The PDK used here is IHP SG13G2 with a modified .lib file: the timing, capacitance and power values were changed, while the .lef, .gds and wire RC files are unchanged. All results below are for the modified .lib, and differ from what the original PDK gives.

### src/rtl/hazard_ctrl_unit.sv
// hazard_ctrl_unit: operand forwarding, load-use/branch hazard control, cache-miss stall FSM and perf counters.
module hazard_ctrl_unit #(
  parameter int REG_ADDR_W = 5,
  parameter int CNT_WIDTH  = 32
) (
  input  logic                  i_clk,
  input  logic                  i_arst,
  input  logic [REG_ADDR_W-1:0] i_rs1_addr_dec,
  input  logic [REG_ADDR_W-1:0] i_rs2_addr_dec,
  input  logic [REG_ADDR_W-1:0] i_rs1_addr_exec,
  input  logic [REG_ADDR_W-1:0] i_rs2_addr_exec,
  input  logic [REG_ADDR_W-1:0] i_rd_addr_exec,
  input  logic [REG_ADDR_W-1:0] i_rd_addr_mem,
  input  logic [REG_ADDR_W-1:0] i_rd_addr_wb,
  input  logic                  i_reg_we_mem,
  input  logic                  i_reg_we_wb,
  input  logic                  i_pc_src_exec,
  input  logic                  i_load_instr_exec,
  input  logic                  i_instr_miss,
  input  logic                  i_data_miss,
  input  logic                  i_cnt_clear,
  output logic                  o_stall_fetch,
  output logic                  o_stall_dec,
  output logic                  o_flush_dec,
  output logic                  o_flush_exec,
  output logic [1:0]            o_forward_rs1,
  output logic [1:0]            o_forward_rs2,
  output logic                  o_stall_core,
  output logic [CNT_WIDTH-1:0]  o_stall_cycles,
  output logic [CNT_WIDTH-1:0]  o_flush_count,
  output logic [CNT_WIDTH-1:0]  o_load_use_count
);
  typedef enum logic [1:0] {RUN, ISTALL, DSTALL, DRAIN} state_t;
  state_t r_state, w_next;
  logic [CNT_WIDTH-1:0] r_stall_cycles, r_flush_count, r_load_use_count;
  logic w_load_use, w_stall, w_lu_cnt, w_active;
  function automatic logic [1:0] fwd(input logic [REG_ADDR_W-1:0] rs);
    return (i_reg_we_mem && i_rd_addr_mem != '0 && i_rd_addr_mem == rs) ? 2'b10 :
           (i_reg_we_wb  && i_rd_addr_wb  != '0 && i_rd_addr_wb  == rs) ? 2'b01 : 2'b00;
  endfunction
  assign w_active = !i_arst;
  assign o_forward_rs1 = w_active ? fwd(i_rs1_addr_exec) : 2'b00;
  assign o_forward_rs2 = w_active ? fwd(i_rs2_addr_exec) : 2'b00;
  assign w_load_use = i_load_instr_exec && i_rd_addr_exec != '0 &&
                      (i_rd_addr_exec == i_rs1_addr_dec || i_rd_addr_exec == i_rs2_addr_dec);
  // The DSTALL cycle in which the D-miss has dropped is the single drain stall; DRAIN only steers the exit.
  assign w_stall = w_active && (i_instr_miss || i_data_miss || r_state == ISTALL || r_state == DSTALL);
  assign w_lu_cnt = w_active && !w_stall && w_load_use && !i_pc_src_exec;
  assign o_stall_core  = w_stall;
  assign o_stall_fetch = w_stall || w_lu_cnt;
  assign o_stall_dec   = w_stall || w_lu_cnt;
  assign o_flush_dec   = w_active && !w_stall && i_pc_src_exec;
  assign o_flush_exec  = w_active && !w_stall && (i_pc_src_exec || w_load_use);
  assign o_stall_cycles   = r_stall_cycles;
  assign o_flush_count    = r_flush_count;
  assign o_load_use_count = r_load_use_count;
  always_comb begin
    w_next = r_state;
    case (r_state)
      RUN, ISTALL: w_next = i_data_miss ? DSTALL : i_instr_miss ? ISTALL : RUN;
      DSTALL:      w_next = i_data_miss ? DSTALL : DRAIN;
      DRAIN:       w_next = i_instr_miss ? ISTALL : RUN;
      default:     w_next = RUN;
    endcase
  end
  always_ff @(posedge i_clk) begin
    if (i_arst) begin
      r_state          <= RUN;
      r_stall_cycles   <= '0;
      r_flush_count    <= '0;
      r_load_use_count <= '0;
    end else begin
      r_state          <= w_next;
      r_stall_cycles   <= i_cnt_clear ? '0 : r_stall_cycles + CNT_WIDTH'(w_stall);
      r_flush_count    <= i_cnt_clear ? '0 : r_flush_count + CNT_WIDTH'(o_flush_dec);
      r_load_use_count <= i_cnt_clear ? '0 : r_load_use_count + CNT_WIDTH'(w_lu_cnt);
    end
  end
endmodule

### config.mk
export PLATFORM = ihp-sg13g2
export DESIGN_NAME = hazard_ctrl_unit
export DESIGN_NICKNAME = d
export VERILOG_FILES = /design/src/rtl/hazard_ctrl_unit.sv
export SDC_FILE = /design/constraint.sdc
export NUM_CORES = 1
export LEC_CHECK = 0
export BUFFER_PORTS_ARGS = -buffer_cell sg13g2_buf_2
export CAP_MARGIN = 20
export CORE_MARGIN = 20
export CORE_UTILIZATION = 55
export DETAILED_ROUTE_END_ITERATION = 8
export GPL_ROUTABILITY_DRIVEN = 0
export LIB_FILES = /design/modified/sg13g2_stdcell_typ_1p20V_25C.lib
export PLACE_DENSITY = 0.82
export SETUP_SLACK_MARGIN = 0.1
export SLEW_MARGIN = 20
export SYNTH_ARGS = -nofsm -noshare
export SYNTH_HDL_FRONTEND = slang
export SYNTH_SLANG_ARGS = --single-unit
### constraint.sdc
create_clock -name i_clk -period 1.3 [get_ports i_clk]
set_input_delay 0 -clock i_clk [delete_from_list [all_inputs] [get_ports i_clk]]
set_output_delay 0 -clock i_clk [all_outputs]
set_load 0.02 [all_outputs]
### ihp-sg13g2_excerpts/config.mk
# From ihp-sg13g2/config.mk (excerpt)
# A value set with ?= is a default, which the design's own settings replace.
export DONT_USE_CELLS += \
sg13g2_lgcp_1 \
sg13g2_sighold \
sg13g2_slgcp_1 \
sg13g2_dfrbp_2
export IO_PLACER_V ?= Metal2
export IO_PLACER_H ?= Metal3
export MIN_ROUTING_LAYER    ?= Metal2
export MAX_ROUTING_LAYER    ?= Metal5
### ihp-sg13g2_excerpts/tech.lef
# From ihp-sg13g2/lef/sg13g2_tech.lef (excerpt)
LAYER Metal2
  TYPE ROUTING ;
  DIRECTION VERTICAL ;
  PITCH 0.48 ;
  WIDTH 0.20 ;
END Metal2
LAYER Metal3
  TYPE ROUTING ;
  DIRECTION HORIZONTAL ;
  PITCH 0.42 ;
  WIDTH 0.20 ;
END Metal3
LAYER Metal4
  TYPE ROUTING ;
  DIRECTION VERTICAL ;
  PITCH 0.48 ;
  WIDTH 0.20 ;
END Metal4
LAYER Metal5
  TYPE ROUTING ;
  DIRECTION HORIZONTAL ;
  PITCH 0.42 ;
  WIDTH 0.20 ;
END Metal5
# From ihp-sg13g2/lef/sg13g2_stdcell.lef (excerpt)
SITE CoreSite
  CLASS CORE ;
  SIZE 0.48 BY 3.78 ;
END CoreSite
### ihp-sg13g2_excerpts/setRC.tcl
# From ihp-sg13g2/setRC.tcl (excerpt)
# kohm/um and pF/um, for estimates until the routed wires are extracted.
set_layer_rc -layer Metal2 -resistance 2.53519E-03 -capacitance 1.69121E-04
set_layer_rc -layer Metal3 -resistance 1.54329E-03 -capacitance 1.82832E-04
set_layer_rc -layer Metal4 -resistance 6.31424E-04 -capacitance 1.66454E-04
set_layer_rc -layer Metal5 -resistance 6.84051E-04 -capacitance 8.57431E-05
set_wire_rc -signal -resistance 2.07259E-03 -capacitance 1.73072E-04
set_wire_rc -clock -resistance 2.48603E-03 -capacitance 1.44812E-04
### ihp-sg13g2_excerpts/modified/cells.lib
/* modified .lib (not the original values) */
/* An excerpt, not the whole library; the values are the modified ones that the flow read. Cells:
   for some kinds of gate, the type with the most instances after synthesis of run 1. Some cells of
   the worst setup path after synthesis of run 1 are included. Some of that path's arcs have their
   delay table, with only the index points near the path's slews and loads. Where several tables fit
   an arc's edges, the slowest sets its delay; tables that set no delay on this path are left out.
   Further tables are examples, with their first few index points only. Everything else is left out.
   */
/* /design/modified/sg13g2_stdcell_typ_1p20V_25C.lib (modified) */
library (sg13g2_stdcell_typ_1p20V_25C) {
  delay_model : table_lookup;
  capacitive_load_unit (1,pf);
  leakage_power_unit : "1pW";
  time_unit : "1ns";
  voltage_unit : "1V";
  input_threshold_pct_fall : 50;
  input_threshold_pct_rise : 50;
  nom_voltage : 1.2;
  output_threshold_pct_fall : 50;
  output_threshold_pct_rise : 50;
  slew_lower_threshold_pct_fall : 20;
  slew_lower_threshold_pct_rise : 20;
  slew_upper_threshold_pct_fall : 80;
  slew_upper_threshold_pct_rise : 80;
  power_lut_template (POWER_7x7ds1) {
    variable_1 : input_transition_time;
    variable_2 : total_output_net_capacitance;
  }
  lu_table_template (TIMING_DELAY_7x7ds1) {
    variable_1 : input_net_transition;
    variable_2 : total_output_net_capacitance;
  }
  power_lut_template (passive_POWER_7x1ds1) {
    variable_1 : input_transition_time;
  }
  cell (sg13g2_a21oi_1) {
    area : 9.072;
    cell_leakage_power : 51.5147;
    pin (Y) {
      direction : "output";
      function : "!((A1*A2)+B1)";
      timing () {
        related_pin : "A1";
        timing_sense : negative_unate;
        timing_type : combinational;
        cell_rise (TIMING_DELAY_7x7ds1) {
          index_1 ("0.0186, 0.0966");
          index_2 ("0.001, 0.0234");
          values ( \
            "0.0267388, 0.101861", \
            "0.0414092, 0.120362" \
          );
        }
      }
    }
    pin (A1) {
      direction : "input";
      capacitance : 0.00201933;
    }
    pin (A2) {
      direction : "input";
      capacitance : 0.00204316;
    }
    pin (B1) {
      direction : "input";
      capacitance : 0.00192845;
    }
  }
  cell (sg13g2_and2_1) {
    area : 9.072;
    cell_leakage_power : 92.1987;
    pin (X) {
      direction : "output";
      function : "(A*B)";
    }
    pin (A) {
      direction : "input";
      capacitance : 0.00172894;
    }
    pin (B) {
      direction : "input";
      capacitance : 0.00172456;
    }
  }
  cell (sg13g2_and4_1) {
    area : 14.5152;
    pin (X) {
      direction : "output";
      function : "(A*B*C*D)";
      timing () {
        related_pin : "D";
        timing_sense : positive_unate;
        timing_type : combinational;
        cell_rise (TIMING_DELAY_7x7ds1) {
          index_1 ("0.0186, 0.0966, 0.174");
          index_2 ("0.001, 0.0234");
          values ( \
            "0.0949749, 0.15131", \
            "0.113981, 0.170577", \
            "0.12794, 0.185247" \
          );
        }
      }
    }
    pin (A) {
      direction : "input";
      capacitance : 0.00161144;
    }
    pin (B) {
      direction : "input";
      capacitance : 0.00169714;
    }
    pin (C) {
      direction : "input";
      capacitance : 0.00169401;
    }
    pin (D) {
      direction : "input";
      capacitance : 0.00169942;
    }
  }
  cell (sg13g2_buf_2) {
    area : 9.072;
    cell_leakage_power : 156.129;
    pin (X) {
      direction : "output";
      function : "A";
      timing () {
        related_pin : "A";
        timing_sense : positive_unate;
        timing_type : combinational;
        cell_rise (TIMING_DELAY_7x7ds1) {
          index_1 ("0.0186, 0.0966");
          index_2 ("0.001, 0.0468, 0.078");
          values ( \
            "0.0532649, 0.119892, 0.161469", \
            "0.088833, 0.156487, 0.198018" \
          );
        }
      }
    }
    pin (A) {
      direction : "input";
      capacitance : 0.00193825;
    }
  }
  cell (sg13g2_dfrbpq_1) {
    area : 48.9888;
    cell_leakage_power : 342.046;
    pin (Q) {
      direction : "output";
      function : "IQ";
      timing () {
        related_pin : "CLK";
        timing_sense : non_unate;
        timing_type : rising_edge;
        cell_rise (TIMING_DELAY_7x7ds1) {
          index_1 ("0.0186, 0.0966");
          index_2 ("0.0234, 0.039");
          values ( \
            "0.228203, 0.272818", \
            "0.267493, 0.312228" \
          );
        }
      }
    }
    pin (CLK) {
      direction : "input";
      capacitance : 0.00276968;
      internal_power () {
        rise_power (passive_POWER_7x1ds1) {
          index_1 ("0.0186, 0.0966");
          values ( \
            "0.0152446, 0.0147115" \
          );
        }
      }
    }
    pin (D) {
      direction : "input";
      capacitance : 0.00141962;
    }
    pin (RESET_B) {
      direction : "input";
      capacitance : 0.00508666;
    }
    ff (IQ,IQN) {
      clear : "RESET_B'";
      clocked_on : "CLK";
      next_state : "D";
    }
  }
  cell (sg13g2_inv_1) {
    area : 5.4432;
    cell_leakage_power : 26.4613;
    pin (Y) {
      direction : "output";
      function : "!(A)";
      timing () {
        related_pin : "A";
        timing_sense : negative_unate;
        timing_type : combinational;
        cell_rise (TIMING_DELAY_7x7ds1) {
          index_1 ("0.0186, 0.0966");
          index_2 ("0.001, 0.0234, 0.039");
          values ( \
            "0.0125445, 0.0517871, 0.0781636", \
            "0.0242984, 0.0777012, 0.105129" \
          );
        }
      }
    }
    pin (A) {
      direction : "input";
      capacitance : 0.00215059;
    }
  }
  cell (sg13g2_mux2_1) {
    area : 18.144;
    cell_leakage_power : 206.925;
    pin (X) {
      direction : "output";
      function : "(!S*A0)+(S*A1)";
      timing () {
        related_pin : "S";
        timing_sense : negative_unate;
        timing_type : combinational;
        when : "(A0 * !A1)";
        cell_fall (TIMING_DELAY_7x7ds1) {
          index_1 ("0.0186, 0.0966, 0.174");
          index_2 ("0.001, 0.0234");
          values ( \
            "0.130291, 0.192403", \
            "0.161672, 0.223717", \
            "0.18167, 0.243604" \
          );
        }
      }
    }
    pin (A0) {
      direction : "input";
      capacitance : 0.00186297;
    }
    pin (A1) {
      direction : "input";
      capacitance : 0.00193269;
    }
    pin (S) {
      direction : "input";
      capacitance : 0.00338371;
    }
  }
  cell (sg13g2_nand2_1) {
    area : 7.2576;
    cell_leakage_power : 33.3107;
    pin (Y) {
      direction : "output";
      function : "!(A*B)";
    }
    pin (A) {
      direction : "input";
      capacitance : 0.00279935;
    }
    pin (B) {
      direction : "input";
      capacitance : 0.00288878;
    }
  }
  cell (sg13g2_nand4_1) {
    area : 10.8864;
    pin (Y) {
      direction : "output";
      function : "!(A*B*C*D)";
      timing () {
        related_pin : "C";
        timing_sense : negative_unate;
        timing_type : combinational;
        cell_fall (TIMING_DELAY_7x7ds1) {
          index_1 ("0.0186, 0.0966, 0.174");
          index_2 ("0.001, 0.0234");
          values ( \
            "0.0443462, 0.143984", \
            "0.0587104, 0.160777", \
            "0.0687473, 0.175375" \
          );
        }
      }
    }
    pin (A) {
      direction : "input";
      capacitance : 0.0027849;
    }
    pin (B) {
      direction : "input";
      capacitance : 0.00292003;
    }
    pin (C) {
      direction : "input";
      capacitance : 0.0029382;
    }
    pin (D) {
      direction : "input";
      capacitance : 0.00290936;
    }
  }
  cell (sg13g2_nor2_1) {
    area : 7.2576;
    cell_leakage_power : 42.291;
    pin (Y) {
      direction : "output";
      function : "!(A+B)";
      internal_power () {
        related_pin : "B";
        rise_power (POWER_7x7ds1) {
          index_1 ("0.0186, 0.0966, 0.174");
          index_2 ("0.001, 0.0234, 0.039");
          values ( \
            "0.00429406, 0.00509722, 0.00510204", \
            "0.0041337, 0.0046103, 0.00467858", \
            "0.00442992, 0.00456778, 0.00460438" \
          );
        }
      }
    }
    pin (A) {
      direction : "input";
      capacitance : 0.00291905;
    }
    pin (B) {
      direction : "input";
      capacitance : 0.0028023;
    }
  }
  cell (sg13g2_nor4_2) {
    area : 21.7728;
    pin (Y) {
      direction : "output";
      function : "!(A+B+C+D)";
      timing () {
        related_pin : "C";
        timing_sense : negative_unate;
        timing_type : combinational;
        cell_rise (TIMING_DELAY_7x7ds1) {
          index_1 ("0.0186, 0.0966");
          index_2 ("0.001, 0.0468");
          values ( \
            "0.0548938, 0.219904", \
            "0.069099, 0.235577" \
          );
        }
      }
    }
    pin (A) {
      direction : "input";
      capacitance : 0.00552852;
    }
    pin (B) {
      direction : "input";
      capacitance : 0.00548847;
    }
    pin (C) {
      direction : "input";
      capacitance : 0.00544518;
    }
    pin (D) {
      direction : "input";
      capacitance : 0.00531261;
    }
  }
  cell (sg13g2_o21ai_1) {
    area : 9.072;
    cell_leakage_power : 89.9144;
    pin (Y) {
      direction : "output";
      function : "!((A1+A2)*B1)";
      timing () {
        related_pin : "A1";
        timing_sense : negative_unate;
        timing_type : combinational;
        cell_rise (TIMING_DELAY_7x7ds1) {
          index_1 ("0.0186, 0.0966, 0.174");
          index_2 ("0.001, 0.0234");
          values ( \
            "0.0360944, 0.120759", \
            "0.0514881, 0.138257", \
            "0.0614974, 0.153233" \
          );
        }
      }
    }
    pin (A1) {
      direction : "input";
      capacitance : 0.00300068;
    }
    pin (A2) {
      direction : "input";
      capacitance : 0.00297313;
    }
    pin (B1) {
      direction : "input";
      capacitance : 0.00285657;
    }
  }
  cell (sg13g2_or3_1) {
    area : 12.7008;
    cell_leakage_power : 56.0846;
    pin (X) {
      direction : "output";
      function : "(A+B+C)";
      timing () {
        related_pin : "A";
        timing_sense : positive_unate;
        timing_type : combinational;
        cell_rise (TIMING_DELAY_7x7ds1) {
          index_1 ("0.0186, 0.0966");
          index_2 ("0.001, 0.0234, 0.039");
          values ( \
            "0.0497084, 0.101792, 0.135448", \
            "0.0811903, 0.133577, 0.167203" \
          );
        }
      }
    }
    pin (A) {
      direction : "input";
      capacitance : 0.00176408;
    }
    pin (B) {
      direction : "input";
      capacitance : 0.00171879;
    }
    pin (C) {
      direction : "input";
      capacitance : 0.00163409;
    }
  }
  cell (sg13g2_tiehi) {
    area : 7.2576;
    cell_leakage_power : 26.1297;
    pin (L_HI) {
      direction : "output";
      function : "1";
    }
  }
  cell (sg13g2_xor2_1) {
    area : 14.5152;
    cell_leakage_power : 81.3195;
    pin (X) {
      direction : "output";
      function : "(A^B)";
      timing () {
        related_pin : "A";
        timing_sense : non_unate;
        timing_type : combinational;
        cell_rise (TIMING_DELAY_7x7ds1) {
          index_1 ("0.0186, 0.0966");
          index_2 ("0.001, 0.0234");
          values ( \
            "0.0505045, 0.163974", \
            "0.0751121, 0.19244" \
          );
        }
      }
      internal_power () {
        related_pin : "B";
        rise_power (POWER_7x7ds1) {
          index_1 ("0.0186, 0.0966, 0.174");
          index_2 ("0.001, 0.0234, 0.039");
          values ( \
            "0.0122456, 0.011524, 0.011151", \
            "0.0110447, 0.010949, 0.010708", \
            "0.0107764, 0.0108129, 0.010636" \
          );
        }
      }
    }
    pin (A) {
      direction : "input";
      capacitance : 0.00517074;
    }
    pin (B) {
      direction : "input";
      capacitance : 0.00462205;
    }
  }
}
(results with the modified .lib)
# After elaboration in Yosys (flattened, before gate mapping)
# Index checks and enable logic that the tools add are counted.
dict set report classes {
  n_div 0
  shifts 0
  bitwise 0
  n_eq_ne 9
  n_lt_le_gt_ge 0
  add_sub_neg 3
  n_mux 10
  n_mul 0
  reduce_logical 29
}
# cell n
set ops {}
lappend ops {{32-bit by 1-bit adder with 32-bit output} 3}
lappend ops {{5-bit equality test} 6}
lappend ops {{5-bit nonzero test} 3}
lappend ops {{1-bit logical AND} 14}
lappend ops {{2-bit two-way mux} 5}
lappend ops {{1-bit logical OR} 6}
lappend ops {{2-bit one-hot mux with 3 select lines} 1}
lappend ops {{2-bit equality test, second input constant} 2}
lappend ops {{1-bit two-way mux} 4}
lappend ops {{2-bit OR reduction} 2}
lappend ops {{1-bit zero test} 3}
lappend ops {{2-bit by 1-bit equality test with 1-bit output, second input constant} 1}
lappend ops {{2-bit zero test} 1}
dict set report word_totals {
  romBits 0
  mem_count 0
  output_inout_bits 105
  register_bits 98
  word_cells 55
  latchBits 0
  ram_bits 0
}

# Logic depth before layout (Yosys ltp)
# Gate-level depths: netlist of run 1.
dict set report depth {
  word_depth 9
  depth_mapped 9
}

# Least setup slack after synthesis of run 1
# No wires, ideal clock.
dict set report synth_path {
  kind {flip-flop to flip-flop}
  from {reg r_load_use_count[0], in the netlist o_load_use_count[0]}
  to {reg r_load_use_count[20], in the netlist o_load_use_count[20]}
  period_less_slack_ns 1.054
  required_time_ns 1.175
  setup_slack_ns 0.246
  path_buffers 3
  arrival_ns 0.930
  path_stages_with_launch 9
  path_cell_list {dfrbpq_1 -> nor2b_2 -> and4_1 -> buf_2 -> nand4_1 -> buf_4 -> buf_16 -> nor4_2 -> mux2_1}
}
dict set report synth_between {
  elab_chain_cells 1
}
# item line_no
set synth_lines {}
lappend synth_lines {{start: declaration} 35} ;# logic [CNT_WIDTH-1:0] r_stall_cycles, r_flush_count, r_load_use_count;
lappend synth_lines {{start signal: assignment} 76} ;# r_load_use_count <= i_cnt_clear ? '0 : r_load_use_count + CNT_WIDTH'(w_lu_cnt);
lappend synth_lines {{32-bit by 1-bit adder with 32-bit output} 76}
# Every way passes these cells.
# A chain may end at the register's enable or synchronous reset.

# Worst setup path in the final report of run 1
dict set report layout_path {
  from {reg r_state[1]}
  to {reg r_state[0]}
}
dict set report layout_between {
  elab_chain_cells 3
  elab_cells_between_ends 6
  cone_classes {3 x eq/ne; 1 x mux; 2 x reduce/logical}
}
# item line_no
set layout_lines {}
lappend layout_lines {{start: declaration} 34} ;# state_t r_state, w_next;
lappend layout_lines {{start signal: assignment} 73} ;# r_state <= w_next;
lappend layout_lines {{2-bit by 1-bit equality test with 1-bit output or 2-bit zero test (tied branches)} 59} ;# case (r_state)
lappend layout_lines {{2-bit OR reduction} 59}
lappend layout_lines {{2-bit one-hot mux with 3 select lines *} 59}
# Mark *: on every way between the ends. The rest lies on a longest branch, timed or not.

# Cells and area after synthesis of run 1, for the excerpt's cell types
# cell_type n area_um2
set synth_cell_usage {}
lappend synth_cell_usage {dfrbpq_1 98 4800.9}
lappend synth_cell_usage {nor2_1 77 558.8}
lappend synth_cell_usage {o21ai_1 45 408.2}
lappend synth_cell_usage {xor2_1 41 595.1}
lappend synth_cell_usage {a21oi_1 40 362.9}
lappend synth_cell_usage {nand2_1 38 275.8}
lappend synth_cell_usage {nand4_1 34 370.1}
lappend synth_cell_usage {and2_1 30 272.2}
lappend synth_cell_usage {buf_2 30 272.2}
lappend synth_cell_usage {inv_1 29 157.9}
lappend synth_cell_usage {or3_1 26 330.2}
lappend synth_cell_usage {mux2_1 25 453.6}
lappend synth_cell_usage {and4_1 11 159.7}
lappend synth_cell_usage {nor4_2 10 217.7}
lappend synth_cell_usage {tiehi 1 7.3}
lappend synth_cell_usage {{other types (18)} 147 1663.8}
lappend synth_cell_usage {{all cells} 682 10906.3}

# Slew, load and delay along the worst setup path after synthesis of run 1
# No wires, ideal clock.
dict set report synth_launch {
  kind {flip-flop to flip-flop}
  launch_clk_at_ns 0.0000
}
# cell_type pins edges in_slew_ns load_cap_pF arc_delay_ns
set synth_arcs {}
lappend synth_arcs {dfrbpq_1 {CLK -> Q} {rise -> rise} 0.0000 0.0273 0.2300}
lappend synth_arcs {nor2b_2 {B_N -> Y} {rise -> rise} 0.1224 0.0065 0.0848}
lappend synth_arcs {and4_1 {D -> X} {rise -> rise} 0.0284 0.0020 0.0998}
lappend synth_arcs {buf_2 {A -> X} {rise -> rise} 0.0249 0.0182 0.0811}
lappend synth_arcs {nand4_1 {C -> Y} {rise -> fall} 0.0461 0.0026 0.0567}
lappend synth_arcs {buf_4 {A -> X} {fall -> fall} 0.0401 0.0300 0.0884}
lappend synth_arcs {buf_16 {A -> X} {fall -> fall} 0.0362 0.0514 0.0765}
lappend synth_arcs {nor4_2 {C -> Y} {fall -> rise} 0.0248 0.0034 0.0647}
lappend synth_arcs {mux2_1 {S -> X} {rise -> fall} 0.0591 0.0014 0.1478}
dict set report synth_path_end {
  arrival_ns 0.9298
  required_time_ns 1.1754
  setup_slack_ns 0.2456
}

(results with the modified .lib)
==> metrics, run 1 <==
status=complete, but fails checks; failing checks=max-fanout violations; die area=approximately 33000 sq um; area delta synth->final=26.1%; row count=36; Int Power=between 10000 and 15000 uW; Clk Latency, worst-skew pair=240 ps; highest clock rate=874 MHz; CTS tree=built; register share of total power=0.503; Root Buffer=buf_8; CORE AREA=between 15000 and 20000 sq um; post-synth top area share=0.440; CP endpoint kind=register; CTS sink count=98; pre-CTS setup slack=around 99 ps; Tapcells=0; worst-margin pin slew=about 210 ps; switching share of power=0.0919; Setup CP Type=reg2reg; PwrDens=817 nW/um^2; Syn Area/Cell=roughly 16 sq um; Final Skew=4.74 ps; # H-tree levels=4; Mapped Cells=a little under 700; Initial Util=0.570; antenna-violating nets left=0; Yosys cell types=33; VDD IR max=17.1 mV; Yosys reg bits=98; final setup fails=0; top post-synthesis cells by area=dfrbpq_1 (44%), xor2_1 (5.5%), nor2_1 (5.1%), mux2_1 (4.2%), o21ai_1 (3.7%); design area=roughly 14000 sq um; worst-path maximum fanout=3; placed instance area=between 10000 and 15000 sq um; top_reg_cell synth=dfrbpq_1; iteration count of the initial detailed-routing pass=5; Inserted Clock Buffers=17; Vias/cell=~5.7; total number of vias=approximately 5400; Reg clk slew, reported paths=roughly 30 ps; Critical Path RT=approximately 1400 ps; synthesized cell area=about 11000 sq um; worst hold path class=in2reg; die span in x=roughly 180 um; slew margin rel.=0.915; GRT Total Usage=0.0946; largest net degree at the start of global routing=17; DRC violations left=0; first-pass GRT wire length=roughly 36000 um; max-fanout violation count=1; PortBufs=148; Min Clock Period, post-route=between 1000 and 1500 ps; overall power=around 11000 uW; Max Transition Viols Final=0; initial DRC count=~270; Overflow after GRT=0; Clock Tree Buf Depth=2; antenna violations before repair=0; wire per inst=roughly 24 um; sequential element share of the synthesized area=0.440; Tcrit/Tclk final=0.880; crit path DAT=1270 ps; yosys warns=1; final hold vios=0; vias in the first global route=5444; post-synth top area cell=dfrbpq_1; max-cap violations=0; drt total wl=23100 um; I/O pin cnt=approximately 150; antenna fix cells=0; switching power=1030 uW; Die H=approximately 180 um; share of post-route cells with drive strength above 1=0.206; Final HPWL DP=~18000 um; nets@finish=986; worst hold margin=between 30 and 40 ps; total negative setup slack=0 ps; leakage power total=0.234 uW; clock share of power=0.462; worst setup margin=~160 ps; Comb power frac=0.035; unrepaired setup endpoints after global routing=no; type of origin of the critical path=register
## layout make-up
class	instances	area (sq um)
Multi-Input combinational cell	490	5270
Timing Repair Buffer	208	1870
Sequential cell	98	4800
Fill cell	850	5380
Tie cell	98	711
Inverter	29	158
Clock buffer	31	953
## layer usage
layer	GRT usage	wire [um]	up-vias	part of all wire
Metal1	-	-	2867	-
Metal2	0.252	12700	2386	0.55
Metal3	0.139	9550	181	0.41
Metal4	0.000820	824	0	0.036
Metal5	0	0	-	0
## repair_timing
item                                   in CTS  in global routing
hold buffers                                7                  0
resized for setup                           1                  2
endpoints found under the hold margin       7                  0
pin swaps                                   0                  1
setup buffers                               0                  7
setup endpoints to repair                   1                 21
## path summary, 6_finish.rpt
check,from,end,slack (ps),cells after the start
hold reg to reg,o_stall_cycles[30]$_SDFF_PP0_,o_stall_cycles[30]$_SDFF_PP0_,270,2
setup / recovery,r_state[1]$_SDFF_PP0_,r_state[0]$_SDFF_PP0_,160,6
setup reg to reg,r_state[1]$_SDFF_PP0_,r_state[0]$_SDFF_PP0_,160,6
hold / removal,i_arst,o_load_use_count[5]$_SDFF_PP0_,40,4
## power groups by stage
stage                     registers (uW)  clock network, uW  logic, uW
final                               5650               5190        395
after global routing                5650               5350        430
after CTS                           5650               5240        387
after detailed placement            5700                  0        357
after global placement              5700                  0        343
after floorplan                     5700                  0        220
## flip-flops by register name, summed over array words and instances (netlist names)
| register | count |
|---|---|
| o_flush_count | 32 |
| o_load_use_count | 32 |
| o_stall_cycles | 32 |
| r_state | 2 |
## critical path, cell delays in order (launching register included)
cell	delay (ps)
dfrbpq_1	200
inv_1	30
o21ai_1	50
a21oi_1	30
dlygate4sd3_1	350
nor2_1	30
dlygate4sd3_1	330
## Yosys cell counts (2+ instances only)
cell type  count
or4_1         12
nand2_1       38
o21ai_1       45
nor2b_1        2
buf_8          4
buf_1         22
buf_2         30
dfrbpq_1      98
a21oi_1       40
nand3_1       32
and3_1         3
nor2_1        77
xor2_1        41
or3_1         26
or2_1          4
nor4_2        10
nor4_1        11
a21o_1         2
nand4_1       34
buf_4          7
mux2_1        25
and4_1        11
inv_1         29
nand3b_1       5
xnor2_1       19
and2_1        30
nor3_1        19
## cell families (layout without fill, tap and decap cells)
kind of cell,count (synthesis),after routing,share of synthesized area
other cells,1,98,0.000665
simple gates,317,317,0.287
xor+xnor,60,60,0.0799
mux,25,25,0.0416
buf+inv,93,268,0.0762
compound gates,88,88,0.0740
flops,98,98,0.440
## layout by cell type (no fill, tap or decap), types with 3 or more instances in the layout
| cell type | netlist | final |
|---|---|---|
| buf_4 | 7 | 14 |
| nand4_1 | 34 | 34 |
| nand3b_1 | 5 | 5 |
| a21oi_1 | 40 | 40 |
| nor3_1 | 19 | 19 |
| buf_16 | 1 | 16 |
| xor2_1 | 41 | 41 |
| nor4_1 | 11 | 11 |
| dlygate4sd3_1 | 0 | 7 |
| and3_1 | 3 | 3 |
| nand2_1 | 38 | 38 |
| inv_1 | 29 | 29 |
| nor2_1 | 77 | 77 |
| or4_1 | 12 | 12 |
| o21ai_1 | 45 | 45 |
| or3_1 | 26 | 26 |
| buf_1 | 22 | 47 |
| or2_1 | 4 | 4 |
| tiehi | 1 | 98 |
| buf_2 | 30 | 153 |
| xnor2_1 | 19 | 19 |
| nand3_1 | 32 | 32 |
| nor4_2 | 10 | 10 |
| mux2_1 | 25 | 25 |
| and4_1 | 11 | 11 |
| and2_1 | 30 | 30 |
| dfrbpq_1 | 98 | 98 |
## through the flow
stage / std cells / util
after floorplan: 779 / -
after global placement: 909 / 0.659
after detailed placement: 909 / 0.659
after CTS: 947 / 0.715
after global routing: 954 / 0.719
final: 954 / 0.719
Power figures use the tool's default switching activity.
==> run 2, diff against run 1 <==
--- a/config.mk
+++ b/config.mk
@@ -7,12 +7,14 @@
 export LEC_CHECK = 0
 export BUFFER_PORTS_ARGS = -buffer_cell sg13g2_buf_2
 export CAP_MARGIN = 20
-export CORE_MARGIN = 20
-export CORE_UTILIZATION = 55
+export CELL_PAD_IN_SITES_DETAIL_PLACEMENT = 0
+export CELL_PAD_IN_SITES_GLOBAL_PLACEMENT = 1
+export CORE_MARGIN = 25
+export CORE_UTILIZATION = 44
 export DETAILED_ROUTE_END_ITERATION = 8
 export GPL_ROUTABILITY_DRIVEN = 0
 export LIB_FILES = /design/modified/sg13g2_stdcell_typ_1p20V_25C.lib
-export PLACE_DENSITY = 0.82
+export PLACE_DENSITY_LB_ADDON = 0.1
 export SETUP_SLACK_MARGIN = 0.1
 export SLEW_MARGIN = 20
 export SYNTH_ARGS = -nofsm -noshare
(results with the modified .lib)
==> metrics, run 2 (synthesized netlist as in run 1, its figures left out) <==
GRT Total Usage=0.0751 (-0.0195); max-cap violations=0 (unchanged); leakage power total=0.370 uW (+58%); PwrDens=819 nW/um^2 (+0.22%); type of origin of the critical path=register; Setup CP Type=reg2reg; largest net degree at the start of global routing=17 (unchanged); pre-CTS setup slack=145 ps (+46.8 ps); Fill cells=1363 (+60%); first-pass GRT wire length=36900 um (+1.2%); die area=43000 sq um (+32%); commonest non-fill, non-tap cell in the layout=buf_2; vias in the first global route=5633 (+3.5%); failing checks=max-fanout violations; I/O pin cnt=149 (unchanged); Metal2 WL=12700 um (-0.36%); die span in x=207 um (+15%); Max Transition Viols Final=0 (unchanged); Final HPWL DP=19200 um (+5.7%); slew margin rel.=0.920 (+0.00544); worst-margin pin slew=201 ps (-13.6 ps); antenna-violating nets left=0 (unchanged); worst setup margin=175 ps (+19.2 ps); Metal3 Wirelength=10900 um (+14%); total negative setup slack=0 ps (unchanged); iteration count of the initial detailed-routing pass=4 (-1); # H-tree levels=4 (unchanged); CTS tree=built; Overflow after GRT=0 (unchanged); row count=41 (+14%); VDD IR max=17.9 mV (+4.4%); Clk Latency, worst-skew pair=250 ps (about the same); worst path cell trace=xnor2_1 -> and4_1 -> nand4_1 -> buf_1 -> buf_1 -> or3_1 -> a21oi_1; Worst path max stage delay=200 ps (-150 ps); Clock Tree Buf Depth=2 (unchanged); worst hold path class=in2reg; highest clock rate=889 MHz (+1.7%); Vias/cell=5.54 (-2.8%); Root Buffer=buf_8; final setup fails=0 (unchanged); antenna violations before repair=0 (unchanged); Min Clock Period, post-route=1130 ps (-19.2 ps); unrepaired setup endpoints after global routing=yes; Tcrit/Tclk final=0.866 (-0.0148); Reg clk slew, reported paths=30 ps (about the same); total number of vias=5300 (-2.5%); CTS sink count=98 (unchanged); area of the multi-input gates=5270 sq um (unchanged); Metal4 routed WL=199 um (-76%); Critical Path RT=1430 ps (about the same); nets@finish=989 (+0.30%); share of post-route cells with drive strength above 1=0.208 (+0.00144); area delta synth->final=26.1% (unchanged); antenna fix cells=0 (unchanged); worst-path maximum fanout=7 (+4); initial DRC count=245 (-8.2%); CP endpoint kind=register; most used cell, CP=buf_1; CORE AREA=24300 sq um (+27%); Tapcells=0 (unchanged); final hold vios=0 (unchanged); Hold Path Depth=6 (+2); status=complete, but fails checks; DRC violations left=0 (unchanged); Inserted Clock Buffers=17 (unchanged); most frequent cells in the layout=buf_2 (155), dfrbpq_1 (98), tiehi (98); Die H=207 um (+15%); max-fanout violation count=1 (unchanged); drt total wl=23800 um (+3.0%); wire per inst=24.9 um (+2.7%); Initial Util=0.448 (-0.122); PortBufs=148 (unchanged); FF/Latch Area=4800 sq um (unchanged); worst hold margin=22.9 ps (-14.3 ps); crit path DAT=1260 ps (about the same); R2R depth=7 (+1); slowest CP cell=dfrbpq_1; Final Skew=4.84 ps (+0.0928 ps)
-- run 2: changes by cell type in the layout (fill, tap and decap cells not counted) --
cell           delta
buf_1             +3
buf_2             +2
and3_1            -1
and3_2            +1
buf_8             -1
dlygate4sd3_1     -1
-- run 2: path summary, 6_finish.rpt --
path / endpoint / start / slack (ps)
max: o_flush_count[25]$_SDFF_PP0_ / r_state[1]$_SDFF_PP0_ / 170
min: o_load_use_count[1]$_SDFF_PP0_ / i_load_instr_exec / 20
max reg2reg: o_flush_count[25]$_SDFF_PP0_ / r_state[1]$_SDFF_PP0_ / 170
min reg2reg: o_flush_count[29]$_SDFF_PP0_ / o_flush_count[29]$_SDFF_PP0_ / 270
-- run 2: repair_timing --
action                                  4_1_cts  5_1_grt
hold buffers                                  6        0
setup buffers                                 0        7
hold endpoints to repair                      7        0
resized for setup                             0        4
endpoints found under the setup margin        0       19
-- run 2: where the power goes --
part	switching (uW)	internal [uW]
sequential	2.59	5650
combinational	176	215
clock	880	4340
-- run 2: metrics by stage --
step	area (sq um)	power (uW)	util	cells
global route	13800	11500	0.566	957
detailed placement	12600	6060	0.520	913
finish	13800	11300	0.566	957
global placement	12600	6050	0.520	913
floorplan	11600	5920	-	779
CTS	13700	11300	0.563	950
-- run 2: worst max-delay path, delay by kind of cell, from the launching register on --
family | cells | cell delay (ps)
compound gates | 1 | 40
buf+inv | 2 | 190
xor+xnor | 1 | 110
simple gates | 3 | 460
flops | 1 | 200
-- run 2: cell type report --
cell class	count	share of cell area
Timing Repair Buffer	211	0.136
Clock buffer	31	0.0692
Tie cell	98	0.0517
Inverter	29	0.0115
Sequential cell	98	0.349
Multi-Input combinational cell	490	0.383
-- run 2: per-layer routing --
layer | vias up | GRT usage | share of wire
Metal5 | - | 0 | 0
Metal3 | 44 | 0.125 | 0.46
Metal4 | 0 | 0 | 0.0084
Metal1 | 2866 | - | -
Metal2 | 2390 | 0.181 | 0.53
==> run 3, diff against run 2 <==
--- a/config.mk
+++ b/config.mk
@@ -12,7 +12,7 @@
 export CORE_MARGIN = 25
 export CORE_UTILIZATION = 44
 export DETAILED_ROUTE_END_ITERATION = 8
-export GPL_ROUTABILITY_DRIVEN = 0
+export HOLD_SLACK_MARGIN = 0.03
 export LIB_FILES = /design/modified/sg13g2_stdcell_typ_1p20V_25C.lib
 export PLACE_DENSITY_LB_ADDON = 0.1
 export SETUP_SLACK_MARGIN = 0.1
(results with the modified .lib)
==> metrics, run 3 (synthesized netlist as in run 1, its figures left out) <==
dpl cells=913 (unchanged); die area=43000 sq um (unchanged); overall power=11300 uW (about the same); slowest CP cell=dfrbpq_1; antenna violations before repair=0 (unchanged); Critical Path RT=1430 ps (about the same); CTS sink count=98 (unchanged); unrepaired setup endpoints after global routing=yes; CORE AREA=24300 sq um (unchanged); crit path buf inv count=2 (unchanged); Inserted Clock Buffers=17 (unchanged); Initial Util=0.448 (unchanged); max-cap violations=0 (unchanged); GP Congestion=0.575; leakage power total=0.370 uW (about the same); largest net degree at the start of global routing=17 (unchanged); GRT Total Usage=0.0752 (about the same); worst path cell trace=xnor2_1 -> and4_1 -> nand4_1 -> buf_1 -> buf_1 -> or3_1 -> a21oi_1; slew margin rel.=0.920 (about the same); CTS tree=built; Tapcells=0 (unchanged); PortBufs=148 (unchanged); vias in the first global route=5636 (+0.053%); delay-heaviest family, CP=simple AND/OR/NAND/NOR gates; total negative setup slack=0 ps (unchanged); iteration count of the initial detailed-routing pass=4 (unchanged); final hold vios=0 (unchanged); Setup CP Type=reg2reg; Final Skew=4.77 ps (-0.0666 ps); Clk Latency, worst-skew pair=250 ps (about the same); die span in x=207 um (unchanged); I/O pin cnt=149 (unchanged); crit path DAT=1260 ps (about the same); worst hold path class=in2reg; type of origin of the critical path=register; initial DRC count=278 (+13%); max-fanout violation count=1 (unchanged); first-pass GRT wire length=37000 um (about the same); Worst path max stage delay=200 ps (about the same); share of post-route cells with drive strength above 1=0.208 (-0.000217); VDD IR max=17.9 mV (about the same); row count=41 (unchanged); Final HPWL DP=19200 um (unchanged); total number of vias=5325 (+0.47%); Min Clock Period, post-route=1130 ps (-0.0730 ps); Final Non-Filler Cells=958 (+0.10%); Tcrit/Tclk final=0.866 (about the same); Root Buffer=buf_8; DRC violations left=0 (unchanged); worst hold margin=67.5 ps (+44.5 ps); drt total wl=23900 um (+0.28%); Clock Tree Buf Depth=2 (unchanged); antenna fix cells=0 (unchanged); placed instance area=12600 sq um (unchanged); highest clock rate=889 MHz (about the same); Overflow after GRT=0 (unchanged); Reg clk slew, reported paths=30 ps (about the same); worst-path maximum fanout=7 (unchanged); commonest non-fill, non-tap cell in the layout=buf_2; # H-tree levels=4 (unchanged); Max Transition Viols Final=0 (unchanged); worst-margin pin slew=201 ps (+0.167 ps); CP endpoint kind=register; final setup fails=0 (unchanged); failing checks=max-fanout violations; most used cell, CP=buf_1; Vias/cell=5.56 (+0.37%); wire per inst=24.9 um (+0.18%); Die H=207 um (unchanged); status=complete, but fails checks; nets@finish=990 (+0.10%); area delta synth->final=26.3%; design area=13800 sq um (+0.12%); antenna-violating nets left=0 (unchanged); PwrDens=818 nW/um^2 (about the same); most frequent cells in the layout=buf_2 (155), dfrbpq_1 (98), tiehi (98)
-- run 3: cell types whose count changed in the layout (fill, tap and decap cells not counted) --
cell / change
dlygate4sd3_1: +1
-- run 3: stage by stage --
stage,util,setup WS [ps]
6_report,0.566,175
5_1_grt,0.566,70.5
4_1_cts,0.564,140
2_1_floorplan,-,246
3_5_place_dp,0.520,145
3_3_place_gp,0.520,202
-- run 3: per-layer routing --
layer | vias to the layer above | global-route usage | routed length [um]
Metal5 | - | 0 | 0
Metal4 | 0 | 0 | 186
Metal3 | 48 | 0.125 | 10900
Metal2 | 2412 | 0.181 | 12700
Metal1 | 2865 | - | -
-- run 3: where the power goes --
part           internal [uW]  switching [uW]
logic                    218             176
registers               5650            2.59
clock network           4340             880
-- run 3: worst paths after layout --
check                                from                            end  slack (ps)  depth (start not counted)
max reg2reg         r_state[1]$_SDFF_PP0_   o_flush_count[25]$_SDFF_PP0_         170                          7
min reg2reg  o_flush_count[29]$_SDFF_PP0_   o_flush_count[29]$_SDFF_PP0_         270                          2
max                 r_state[1]$_SDFF_PP0_   o_flush_count[25]$_SDFF_PP0_         170                          7
min                                i_arst  o_stall_cycles[11]$_SDFF_PP0_          70                          3
-- run 3: cell type report --
class	count	area, sq um
Clock buffer	31	953
Fill cell	1362	10600
Inverter	29	158
Multi-Input combinational cell	490	5270
Sequential cell	98	4800
Tie cell	98	711
Timing Repair Buffer	212	1880
-- run 3: worst min-delay path, stage by stage --
cell,delay [ps]
buf_2,90
or2_1,150
nor2_1,40
-- run 3: what timing repair did --
| item | CTS | global route |
|---|---|---|
| gates resized for setup | 0 | 4 |
| hold buffers | 7 | 0 |
| setup buffers | 0 | 7 |
| hold endpoints to repair | 10 | 0 |
| setup endpoints to repair | 0 | 19 |
